<file path="src/rtl/sm_arith_arbiter.sv">
// -----------------------------------------------------------------------------
// sm_arith_arbiter
//
// Purpose:
//   Two requesters share one external sign-magnitude subtractor. A round-robin
//   arbiter picks one pending operation, a three-state FSM (IDLE -> CALC ->
//   RESP) drives the operands to the subtractor for exactly one cycle, captures
//   its result and carry, and holds the response until the consumer takes it.
//   Only one operation is ever in flight.
//
//   Operations: op = 0 computes A - B, op = 1 computes A + B. Addition reuses
//   the subtractor by flipping the sign bit of B, since A + B == A - (-B).
//
// Configuration:
//   SM_NEG_ZERO_FIX_EN  defined   : a captured result with zero magnitude has
//                                   its sign bit forced to 0 (no negative zero);
//                                   the carry flag is not affected.
//                       undefined : the captured result is passed through
//                                   bit-for-bit, negative zero included.
//
// Ports:
//   in_clk, in_rst_n                  clock, async active-low reset
//   in_reqK_valid / o_reqK_ready      requester K handshake (K = 0, 1);
//                                     ready is combinational, IDLE only
//   in_reqK_a, in_reqK_b, in_reqK_op  requester K operands and operation
//   o_sub_a, o_sub_b                  operands to the shared subtractor
//                                     (non-zero only in CALC)
//   in_sub_out, in_sub_carry          shared subtractor result and overflow
//   o_rsp_valid / in_rsp_ready        response handshake
//   o_rsp_id, o_rsp_out, o_rsp_carry  response owner, result, overflow flag
// -----------------------------------------------------------------------------
module sm_arith_arbiter #(
  parameter int N = 8
) (
  input  logic         in_clk,
  input  logic         in_rst_n,

  input  logic         in_req0_valid,
  input  logic         in_req1_valid,
  output logic         o_req0_ready,
  output logic         o_req1_ready,
  input  logic [N-1:0] in_req0_a,
  input  logic [N-1:0] in_req0_b,
  input  logic [N-1:0] in_req1_a,
  input  logic [N-1:0] in_req1_b,
  input  logic         in_req0_op,
  input  logic         in_req1_op,

  output logic [N-1:0] o_sub_a,
  output logic [N-1:0] o_sub_b,
  input  logic [N-1:0] in_sub_out,
  input  logic         in_sub_carry,

  output logic         o_rsp_valid,
  input  logic         in_rsp_ready,
  output logic         o_rsp_id,
  output logic [N-1:0] o_rsp_out,
  output logic         o_rsp_carry
);

  typedef enum logic [1:0] {
    ST_IDLE = 2'd0,
    ST_CALC = 2'd1,
    ST_RESP = 2'd2
  } state_t;

  localparam logic OP_SUB = 1'b0;

  // ---------------------------------------------------------------------------
  // State
  // ---------------------------------------------------------------------------
  state_t         state_q, state_d;
  logic           last_q,  last_d;    // requester granted most recently
  logic [N-1:0]   a_q,     a_d;       // latched operand A
  logic [N-1:0]   b_q,     b_d;       // latched operand B (as presented)
  logic           op_q,    op_d;      // latched operation
  logic           id_q,    id_d;      // owner of the in-flight operation
  logic [N-1:0]   out_q,   out_d;     // captured result
  logic           carry_q, carry_d;   // captured overflow

  // Arbitration outcome for the current cycle (meaningful only in IDLE).
  logic           grant_valid;
  logic           grant_id;

  // Captured result after the optional negative-zero clean-up.
  logic [N-1:0]   sub_out_fixed;

  // ---------------------------------------------------------------------------
  // Round-robin arbiter
  // ---------------------------------------------------------------------------
  // A lone requester always wins. On a tie the requester that was not granted
  // last wins; the pointer resets to "req1 last" so req0 wins the first tie.
  // NOTE: every signal assigned in an always_comb gets a default at the top of
  // the block, so no path leaves it unassigned and no latch is inferred.
  always_comb begin
    grant_valid = 1'b0;
    grant_id    = 1'b0;
    if (in_req0_valid && in_req1_valid) begin
      grant_valid = 1'b1;
      grant_id    = ~last_q;
    end else if (in_req0_valid) begin
      grant_valid = 1'b1;
      grant_id    = 1'b0;
    end else if (in_req1_valid) begin
      grant_valid = 1'b1;
      grant_id    = 1'b1;
    end
  end

  // ---------------------------------------------------------------------------
  // Negative-zero handling of the subtractor result
  // ---------------------------------------------------------------------------
`ifdef SM_NEG_ZERO_FIX_EN
  always_comb begin
    sub_out_fixed = in_sub_out;
    if (in_sub_out[N-2:0] == '0) begin
      sub_out_fixed[N-1] = 1'b0;
    end
  end
`else
  assign sub_out_fixed = in_sub_out;
`endif

  // ---------------------------------------------------------------------------
  // FSM process 1: state and datapath registers
  // ---------------------------------------------------------------------------
  // NOTE: sequential state uses non-blocking assignments so every flop samples
  // the pre-edge value of every other flop, independent of statement order.
  // NOTE: the latched operands are reset as well, so a discarded operation
  // leaves nothing behind that could reach the subtractor after reset.
  always_ff @(posedge in_clk or negedge in_rst_n) begin
    if (!in_rst_n) begin
      state_q <= ST_IDLE;
      last_q  <= 1'b1;
      a_q     <= '0;
      b_q     <= '0;
      op_q    <= 1'b0;
      id_q    <= 1'b0;
      out_q   <= '0;
      carry_q <= 1'b0;
    end else begin
      state_q <= state_d;
      last_q  <= last_d;
      a_q     <= a_d;
      b_q     <= b_d;
      op_q    <= op_d;
      id_q    <= id_d;
      out_q   <= out_d;
      carry_q <= carry_d;
    end
  end

  // ---------------------------------------------------------------------------
  // FSM process 2: next state and register inputs
  // ---------------------------------------------------------------------------
  always_comb begin
    state_d = state_q;
    last_d  = last_q;
    a_d     = a_q;
    b_d     = b_q;
    op_d    = op_q;
    id_d    = id_q;
    out_d   = out_q;
    carry_d = carry_q;

    unique case (state_q)
      ST_IDLE: begin
        // The pointer moves only on an actual grant, never on idle cycles.
        if (grant_valid) begin
          state_d = ST_CALC;
          last_d  = grant_id;
          id_d    = grant_id;
          if (grant_id) begin
            a_d  = in_req1_a;
            b_d  = in_req1_b;
            op_d = in_req1_op;
          end else begin
            a_d  = in_req0_a;
            b_d  = in_req0_b;
            op_d = in_req0_op;
          end
        end
      end

      ST_CALC: begin
        // The subtractor is combinational outside this block; its result is
        // valid for the whole CALC cycle and is captured on the closing edge.
        state_d = ST_RESP;
        out_d   = sub_out_fixed;
        carry_d = in_sub_carry;
      end

      ST_RESP: begin
        if (in_rsp_ready) begin
          state_d = ST_IDLE;
        end
      end

      default: begin
        state_d = ST_IDLE;
      end
    endcase
  end

  // ---------------------------------------------------------------------------
  // FSM process 3: outputs
  // ---------------------------------------------------------------------------
  always_comb begin
    o_req0_ready = 1'b0;
    o_req1_ready = 1'b0;
    o_sub_a      = '0;
    o_sub_b      = '0;
    o_rsp_valid  = 1'b0;

    unique case (state_q)
      ST_IDLE: begin
        // Ready is combinational from valid; it is also held low while reset
        // is asserted so nothing looks accepted during reset.
        o_req0_ready = in_rst_n && grant_valid && !grant_id;
        o_req1_ready = in_rst_n && grant_valid &&  grant_id;
      end

      ST_CALC: begin
        o_sub_a = a_q;
        o_sub_b = (op_q == OP_SUB) ? b_q : {~b_q[N-1], b_q[N-2:0]};
      end

      ST_RESP: begin
        o_rsp_valid = 1'b1;
      end

      default: begin
        o_rsp_valid = 1'b0;
      end
    endcase
  end

  // Response payload comes straight from registers, so it is stable for the
  // whole RESP period regardless of what the requesters do.
  assign o_rsp_id    = id_q;
  assign o_rsp_out   = out_q;
  assign o_rsp_carry = carry_q;

endmodule

</file>
<file path="config.mk">
export PLATFORM = asap7
export DESIGN_NAME = sm_arith_arbiter
export DESIGN_NICKNAME = d
export VERILOG_FILES = /design/src/rtl/sm_arith_arbiter.sv
export SDC_FILE = /design/constraint.sdc
export NUM_CORES = 1
export LEC_CHECK = 0
export BUFFER_PORTS_ARGS = -buffer_cell BUFx2_ASAP7_75t_R
export CAP_MARGIN = 5
export CORE_MARGIN = 3
export CORE_UTILIZATION = 45
export CORNER = BC
export CTS_CLUSTER_DIAMETER = 25
export DETAILED_ROUTE_END_ITERATION = 8
export GPL_TIMING_DRIVEN = 0
export PLACE_DENSITY = 0.83
export REMOVE_ABC_BUFFERS = 1
export SYNTH_ARGS = -nofsm -noshare
export SYNTH_HDL_FRONTEND = slang
export SYNTH_SLANG_ARGS = --single-unit
export TNS_END_PERCENT = 30
</file>
<file path="constraint.sdc">
# times in ps, capacitances in fF
create_clock -name in_clk -period 140 [get_ports in_clk]
set_input_delay 7 -clock in_clk [delete_from_list [all_inputs] [get_ports in_clk]]
set_output_delay 7 -clock in_clk [all_outputs]
set_load 0.5 [all_outputs]
</file>
==> flow_summary.ini, run 1 <==
[global_routing]
grt_pass1_wl_um = 1290
grt_pass1_vias = 2358
grt_overflow = 0
grt_util_all_layers_pct = 5.85
grt_max_degree = 30

[routing]
wl_per_cell_um = 2.10
ant_nets = 0
viasPerCell = 5.77
drtPass1Iterations = 2
wl_um = 869
detail_route.drc_violations = 0
drt_iter0_markers = 66
wl_m3_um = 380
drt-m2-wl_um = 258
highest_layer = M5
wl_m4_um = 165
vias = 2388

[cells_and_area]
drive_gt1_share_pct = 58.0
n_antenna_cell = 0
final_area_um2 = 41.8
fin_nets = 409
areaGrowthSynthToFinish_pct = 73.6
fillers = 217

[sta]
worst_pin_slew_ps = 101
min_period_ps = 180
tns_ps = -1162
setup_ws_ps = -40.1
relSlewSlack_pct = 68.4
drv_slew = 0
setup_viol = 47
final_hold_viol_count = 0
rsz0062_at_grt = yes
timing.final.crit_share_pct = 129
fmax_ghz = 5.55
finClkSkew_ps = 3.18

[pwr]
powerDensity_nw_per_um2 = 54700
peakVddDrop_uv = 9600
power_leakage_uw = 0.0216

[floorplanning]
die_h_um = 13.3
core_area_um2 = 51.2
dieArea_um2 = 177
dieWidth_um = 13.3
pin_count = 77
row_count = 26
start_util_pct = 47.1

[yosys]
synthesis.area_um2 = 24.1
netlist_instances = 155
synth_top_area_share_pct = 47.2
synth-seq-cells = 30
synth_area_leaders = DFFASRHQNx1, AOI22x1, AOI21x1, NAND2x1, NOR2x1
syn-mean-instance-area_um2 = 0.155
yosysSeqAreaShare_pct = 47.2
yosysWarnings = 1
netlist-cell-type-count = 21
post-synth-top-area-cell = DFFASRHQNx1

[clocking]
clock_latency_ps = 37
cts.path.max_buffers = 2
cts_sinks = 30
cts_root_buffer = BUFx2
cts_buffers = 5
clk_pin_slew_ps = 22
cts_tree = done
htree_levels = 2

[critical_path]
crit_start = state_q[1]
crit_slowest_cell = DFFASRHQNx1
cp-end-kind = primary output
cp-start-kind = flip-flop
slowest_delay_ps = 49
reg2reg_to = a_q[5]
arrival_ps = 173
worstReg2RegStart = state_q[0]
crit_path_end = o_req0_ready
crit_chain = AND2x4 > OAI21x1 > BUFx12 > INVx4 > AND3x2 > BUFx3
cp.required_ps = 133
reg2reg_slack_ps = -30
crit_path_max_fanout = 2
worstSetupPathType = reg -> out
worst-r2r-cell-count = 6

[worst_hold_path]
hold_start = in_sub_carry
hp-class = in -> reg

[place]
place_congestion = 0.524
portBuffers = 76
place_hpwl_um = 539
post_dp_cell_area_um2 = 31.4

[status]
status = complete, but fails checks
violations = setup timing

[job]
drv_cap = 0
Yosys cell counts:
| master | n |
|---|---|
| DFFASRHQNx1 | 30 |
| NAND2x1 | 19 |
| AOI21x1 | 18 |
| AOI22x1 | 17 |
| NOR2x1 | 16 |
| AND3x1 | 12 |
| INVx1 | 11 |
| AO21x1 | 10 |
| BUFx6f | 5 |
| BUFx12f | 2 |
| BUFx2 | 2 |
| BUFx3 | 2 |
| INVx2 | 2 |
| OAI21x1 | 2 |
| AND2x4 | 1 |
| AND3x2 | 1 |
| AO32x1 | 1 |
| OA21x2 | 1 |
| OR3x1 | 1 |
| TIEHIx1 | 1 |
| XOR2x2 | 1 |
cells in the final DEF, fill, tap and decap left out:
master,synthesis,layout
AOI21x1,18,18
BUFx3,2,24
NAND2x2,0,2
BUFx2,2,149
OA21x2,1,1
INVx4,0,2
BUFx16f,0,1
DFFASRHQNx1,30,30
AOI22x1,17,17
NOR2x1,16,3
AND3x2,1,1
TIEHIx1,1,30
OR3x1,1,1
INVx2,2,1
BUFx6f,5,10
NAND2x1,19,18
BUFx12,0,2
XOR2x2,1,1
AO32x1,1,1
AO21x1,10,10
NOR2x2,0,13
AND2x4,1,1
BUFx5,0,1
INVx1,11,10
AND3x1,12,12
OAI21x1,2,2
BUFx8,0,1
state kept, by name (all words and copies together) (netlist names):
name         cells
o_rsp_id         1
state_q          2
o_rsp_out        8
o_rsp_carry      1
a_q              8
b_q              8
last_q           1
op_q             1
worst max-delay path, delay by kind of cell, from the launching register on:
kind / cells / cell delay (ps)
buffers and inverters: 3 / 37
DFF: 1 / 49
AOI/OAI and AO/OA: 1 / 11
and+or+nand+nor: 2 / 38
kinds of logic (layout without fill, tap and decap cells):
| logic type | after synthesis | after routing | synth area share [%] |
|---|---|---|---|
| AND/OR/NAND/NOR | 50 | 51 | 18.5 |
| buffers and inverters | 24 | 201 | 9.01 |
| AO/OA/AOI/OAI | 49 | 49 | 24.5 |
| XOR/XNOR | 1 | 1 | 0.665 |
| other | 1 | 30 | 0.181 |
| flip-flops | 30 | 30 | 47.2 |
report_power, final:
group          total [uW]  switching [uW]  leakage, uW  internal, uW
logic                1320             633       0.0174           683
registers             726             153      0.00356           572
clock network         247             110     0.000641           137
final cells by class:
type,count,area [um^2],area share [%]
tap,52,1.52,3.62
sequential,30,11.4,27.2
timing repair buffer,180,14.7,35.0
clock buffer,8,0.846,2.02
inverter,13,0.671,1.60
tie,30,1.31,3.14
multi-input combinational,101,11.5,27.4
layer usage:
layer  vias to the layer above  track usage [%]
M7                           -                0
M3                         174             10.6
M5                           0             2.93
M1                         904                -
M4                          38             5.56
M2                        1272             10.0
M6                           0                0
how the worst min path moves through the flow:
stage / cells past startpoint / to
2_1_floorplan: 0 / last_q
3_3_place_gp: 3 / state_q[1]
3_5_place_dp: 3 / state_q[1]
4_1_cts: 4 / o_rsp_carry
5_1_grt: 4 / o_rsp_carry
6_report: 4 / o_rsp_carry
what timing repair did:
item | 4_1_cts | 5_1_grt
hold buffers | 86 | 0
gates resized for setup | 43 | 17
cloned | 2 | 0
hold endpoints to repair | 57 | 0
pin swaps | 6 | 5
setup buffers | 15 | 0
endpoints found under the setup margin | 49 | 47
per-stage QoR:
step                util (%)  power (uW)  instances  hold WS (ps)  setup WS, ps
global placement        60.3        1680        301          23.3          -134
CTS                     80.3        2200        414          1.74         -38.6
detailed placement      61.4        1690        303          24.1         -88.9
finish                  81.8        2290        414          2.56         -40.1
floorplan                  -        1390        173         -18.8          -111
global route            81.8        2370        414         0.340         -45.9
Power figures use the tool's default switching activity.
==> run 2: changes to the inputs <==
CORE_UTILIZATION = 53   (was 45)
PLACE_DENSITY = 0.91   (was 0.83)
clock period = 230 ps   (was 140 ps; I/O delays follow)
==> flow_summary.ini, run 2 (synthesis gave the netlist of run 1 again) <==
[place]
portBuffers = 76
post_dp_cell_area_um2 = 31.2
dp.cells = 299
dp_slack_ps = -1.59
place_hpwl_um = 525
place_congestion = 0.523

[critical_path]
crit_buf_inv = 1
cp.required_ps = 219
reg2reg_to = b_q[1]
worstSetupPathType = reg -> out
slowest_delay_ps = 67
cp-end-kind = primary output
crit_path_max_fanout = 18
arrival_ps = 209
worst-r2r-cell-count = 6
crit_chain = OAI21x1 > AND3x2 > BUFx2
worstReg2RegStart = state_q[1]
crit_slowest_cell = OAI21x1
cp_top_family = compound AO/OA/AOI/OAI gates
cp-start-kind = flip-flop
reg2reg_slack_ps = 26

[clocking]
cts_root_buffer = BUFx2
htree_levels = 2
clk_pin_slew_ps = 21
clock_latency_ps = 37
cts_buffers = 5
cts.path.max_buffers = 2
cts_sinks = 30
cts_tree = done

[routing]
vias = 2333
wl_um = 800
viasPerCell = 6.03
wl_per_cell_um = 2.07
ant_nets = 0
detail_route.drc_violations = 0
drtPass1Iterations = 4
drt_iter0_markers = 43

[pwr]
peakVddDrop_uv = 6250
powerDensity_nw_per_um2 = 34100
power_leakage_uw = 0.0184

[sta]
tns_ps = 0
final_hold_viol_count = 0
worst_pin_slew_ps = 144
min_period_ps = 221
setup_ws_ps = 9.25
timing.final.crit_share_pct = 96.0
rsz0062_at_grt = no
fmax_ghz = 4.53
finClkSkew_ps = 2.81
drv_slew = 0
setup_viol = 0
relSlewSlack_pct = 55.1

[floorplanning]
die_h_um = 12.7
core_area_um2 = 43.4
row_count = 24
start_util_pct = 55.5
dieArea_um2 = 162
pin_count = 77
dieWidth_um = 12.7

[cells_and_area]
final_common_cell = BUFx2
final_util_pct = 88.0
final_cell_mix = BUFx2, DFFASRHQNx1, TIEHIx1
fin_nets = 386
drive_gt1_share_pct = 51.0
final_area_um2 = 38.2
stdcell_count = 387
n_antenna_cell = 0
areaGrowthSynthToFinish_pct = 58.4

[global_routing]
gr-max-usage-layer = M3
grt_use_m3_pct = 11.3
grt_overflow = 0
grt_pass1_wl_um = 1180
grt_util_m4_pct = 5.58
grt_max_degree = 33
use_m2_pct = 9.35
grt_util_all_layers_pct = 5.90
grt_pass1_vias = 2223

[worst_hold_path]
holdPathEnd = op_q
hold_start = in_req1_op
holdPathStages = 4
hp-class = in -> reg

[status]
status = finished clean

[job]
drv_cap = 0
[run 2: cell count changes in the layout (fill, tap and decap cells not counted)]
cell,previous run,this run
BUFx12f,0,1
BUFx16f,1,0
BUFx2,149,156
BUFx3,24,4
BUFx5,1,0
BUFx6f,10,1
INVx1,10,11
INVx2,1,2
INVx4,2,0
NOR2x1,3,16
NOR2x2,13,0
[run 2: area by class of cell]
class,count,area [um^2]
Timing Repair Buffer,157,11.9
Sequential cell,30,11.4
Multi-Input combinational cell,101,10.7
Fill cell,183,5.22
Tap cell,48,1.40
Tie cell,30,1.31
Clock buffer,8,0.846
Inverter,13,0.598
[run 2: timing repair]
action,in CTS,in global routing
setup buffers,3,2
gates cloned,1,0
resized for setup,1,1
setup endpoints to repair,16,16
hold buffers,72,2
pin swaps,1,2
hold endpoints to repair,57,6
[run 2: worst max-delay path by stage]
stage,startpoint,end,slack (ps),depth (start not counted)
after floorplan,state_q[1],o_rsp_id,-21,3
after global placement,state_q[1],o_req0_ready,-48,5
after detailed placement,state_q[1],o_sub_b[5],-2,3
after CTS,state_q[0],o_sub_a[3],2,4
after global routing,last_q,o_req0_ready,3,3
final,last_q,o_req0_ready,9,3
[run 2: layer usage]
layer	wire, um	share of wire, %	vias to the layer above
M7	0	0	-
M6	0	0	0
M5	63	7.9	0
M4	154	19	50
M3	358	45	185
M2	223	28	1240
M1	-	-	858
[run 2: per-stage QoR]
step           hold WS [ps]  power [uW]
6_report               1.63        1300
5_1_grt              0.0590        1350
4_1_cts               0.436        1270
3_5_place_dp           29.3        1020
3_3_place_gp           27.8        1020
2_1_floorplan         -14.3         849
[run 2: worst min-delay path, cell delays in order]
cell,delay [ps]
BUFx2,11
AOI21x1,8
AOI22x1,8
BUFx2,14
[run 2: where the power goes]
group / total, uW / switching, uW / internal [uW]
clock network: 150 / 66.9 / 83.2
registers: 427 / 77.9 / 349
logic: 724 / 352 / 371
==> run 3: changes to the inputs <==
--- a/config.mk
+++ b/config.mk
@@ -9,3 +9,2 @@
 export CAP_MARGIN = 5
-export CORE_MARGIN = 3
 export CORE_UTILIZATION = 53
@@ -15,3 +14,3 @@
 export GPL_TIMING_DRIVEN = 0
-export PLACE_DENSITY = 0.91
+export PLACE_DENSITY = 0.94
 export REMOVE_ABC_BUFFERS = 1
==> constraint.sdc (replaced) <==
# times in ps, capacitances in fF
create_clock -name in_clk -period 230 [get_ports in_clk]
set_input_delay 34.5 -clock in_clk [delete_from_list [all_inputs] [get_ports in_clk]]
set_output_delay 34.5 -clock in_clk [all_outputs]
set_load 0.5 [all_outputs]
==> flow_summary.ini, run 3 (synthesis gave the netlist of run 1 again) <==
[sta]
final_hold_viol_count = 0
setup_ws_ps = 11.7
fmax_ghz = 4.58
rsz0062_at_grt = no
min_period_ps = 218
finClkSkew_ps = 2.51
drv_slew = 0
relSlewSlack_pct = 65.6
worst_pin_slew_ps = 110
timing.final.crit_share_pct = 94.9
setup_viol = 0

[cells_and_area]
fillers = 214
final_util_pct = 76.7
areaGrowthSynthToFinish_pct = 38.1
final_common_cell = BUFx2
final_cell_mix = BUFx2, DFFASRHQNx1, TIEHIx1
final_area_um2 = 33.3
n_antenna_cell = 0
drive_gt1_share_pct = 38.9
fin_nets = 317
stdcell_count = 318

[routing]
drt-m2-wl_um = 159
ant_nets = 0
wl_m4_um = 80
wl_um = 516
vias = 1862
drtPass1Iterations = 2
wl_m3_um = 244
detail_route.drc_violations = 0
viasPerCell = 5.86
wl_per_cell_um = 1.62
drt_iter0_markers = 15

[floorplanning]
start_util_pct = 55.5
core_area_um2 = 43.4
row_count = 24
dieWidth_um = 8.74
die_h_um = 8.74
pin_count = 77
dieArea_um2 = 76.4

[critical_path]
slowest_delay_ps = 56
crit_path_max_fanout = 14
worst-r2r-cell-count = 6
crit_chain = INVx3 > NAND2x2 > BUFx6f > NOR2x1 > BUFx2
cp-end-kind = primary output
arrival_ps = 184
cp-start-kind = flip-flop
crit_slowest_cell = DFFASRHQNx1
cp.required_ps = 196
worstSetupPathType = reg -> out

[global_routing]
grt_overflow = 0
use_m2_pct = 15.9
grt_max_degree = 33
grt_pass1_wl_um = 843
grt_use_m3_pct = 16.9
gr-max-usage-layer = M3
grt_util_m4_pct = 6.33
grt_pass1_vias = 1865
grt_util_all_layers_pct = 8.74

[place]
portBuffers = 76
dp_slack_ps = -27.4
place_hpwl_um = 376
dp.cells = 299
place_congestion = 0.518
post_dp_cell_area_um2 = 31.2

[pwr]
power_leakage_uw = 0.0155
power.total_uw = 1210
powerDensity_nw_per_um2 = 36200
peakVddDrop_uv = 5770

[clocking]
htree_levels = 2
hold_buffers = 0
cts_root_buffer = BUFx2
cts.path.max_buffers = 2
cts_buffers = 5
cts_sinks = 30
cts_tree = done
clk_pin_slew_ps = 21
clock_latency_ps = 36

[job]
drv_cap = 0

[status]
status = finished clean

[worst_hold_path]
hp-class = in -> async
-- run 3: critical path, delay by kind of cell (launching register included) --
family | cells | cell delay (ps)
buffers and inverters | 3 | 54
flip-flops | 1 | 56
AND/OR/NAND/NOR | 2 | 26
-- run 3: routing by layer --
layer	up-vias	part of all wire, %
M2	970	31
M7	-	0
M1	720	-
M4	35	16
M3	137	47
M5	0	6.0
M6	0	0
-- run 3: worst paths after layout --
check                                  start      endpoint  slack [ps]
max in group asynchronous           in_rst_n        last_q         170
worst max-delay path              state_q[0]    o_sub_b[3]          12
worst max register to register    state_q[0]        a_q[5]          48
worst min-delay path                in_rst_n  o_rsp_out[0]           9
worst min register to register        b_q[0]        b_q[0]          40
min in group in_clk             in_rsp_ready    state_q[1]          10
-- run 3: timing repair --
item | 4_1_cts | 5_1_grt
pin swaps | 2 | 0
resized for setup | 2 | 2
setup endpoints to repair | 16 | 16
gates cloned | 1 | 0
setup buffers | 5 | 5
-- run 3: final cells by class --
type                       instances  area, um^2  share of cell area [%]
clock buffer                       8       0.889                    2.67
inverter                          13       0.627                    1.88
multi-input combinational        101        10.7                    32.2
tap                               48        1.40                    4.20
timing repair buffer              88        6.97                    20.9
sequential                        30        11.4                    34.2
tie                               30        1.31                    3.94
-- run 3: where the power goes --
group          internal (uW)  total [uW]  switching (uW)
sequential               348         426            77.5
clock                   87.4         154            66.3
combinational            306         625             319
-- run 3: metrics by stage --
stage	setup TNS, ps	hold WS [ps]
5_1_grt	0	7.97
2_1_floorplan	-298	8.71
4_1_cts	-84.5	9.69
3_5_place_dp	-383	39.8
6_report	0	8.88
3_3_place_gp	-1095	39.6
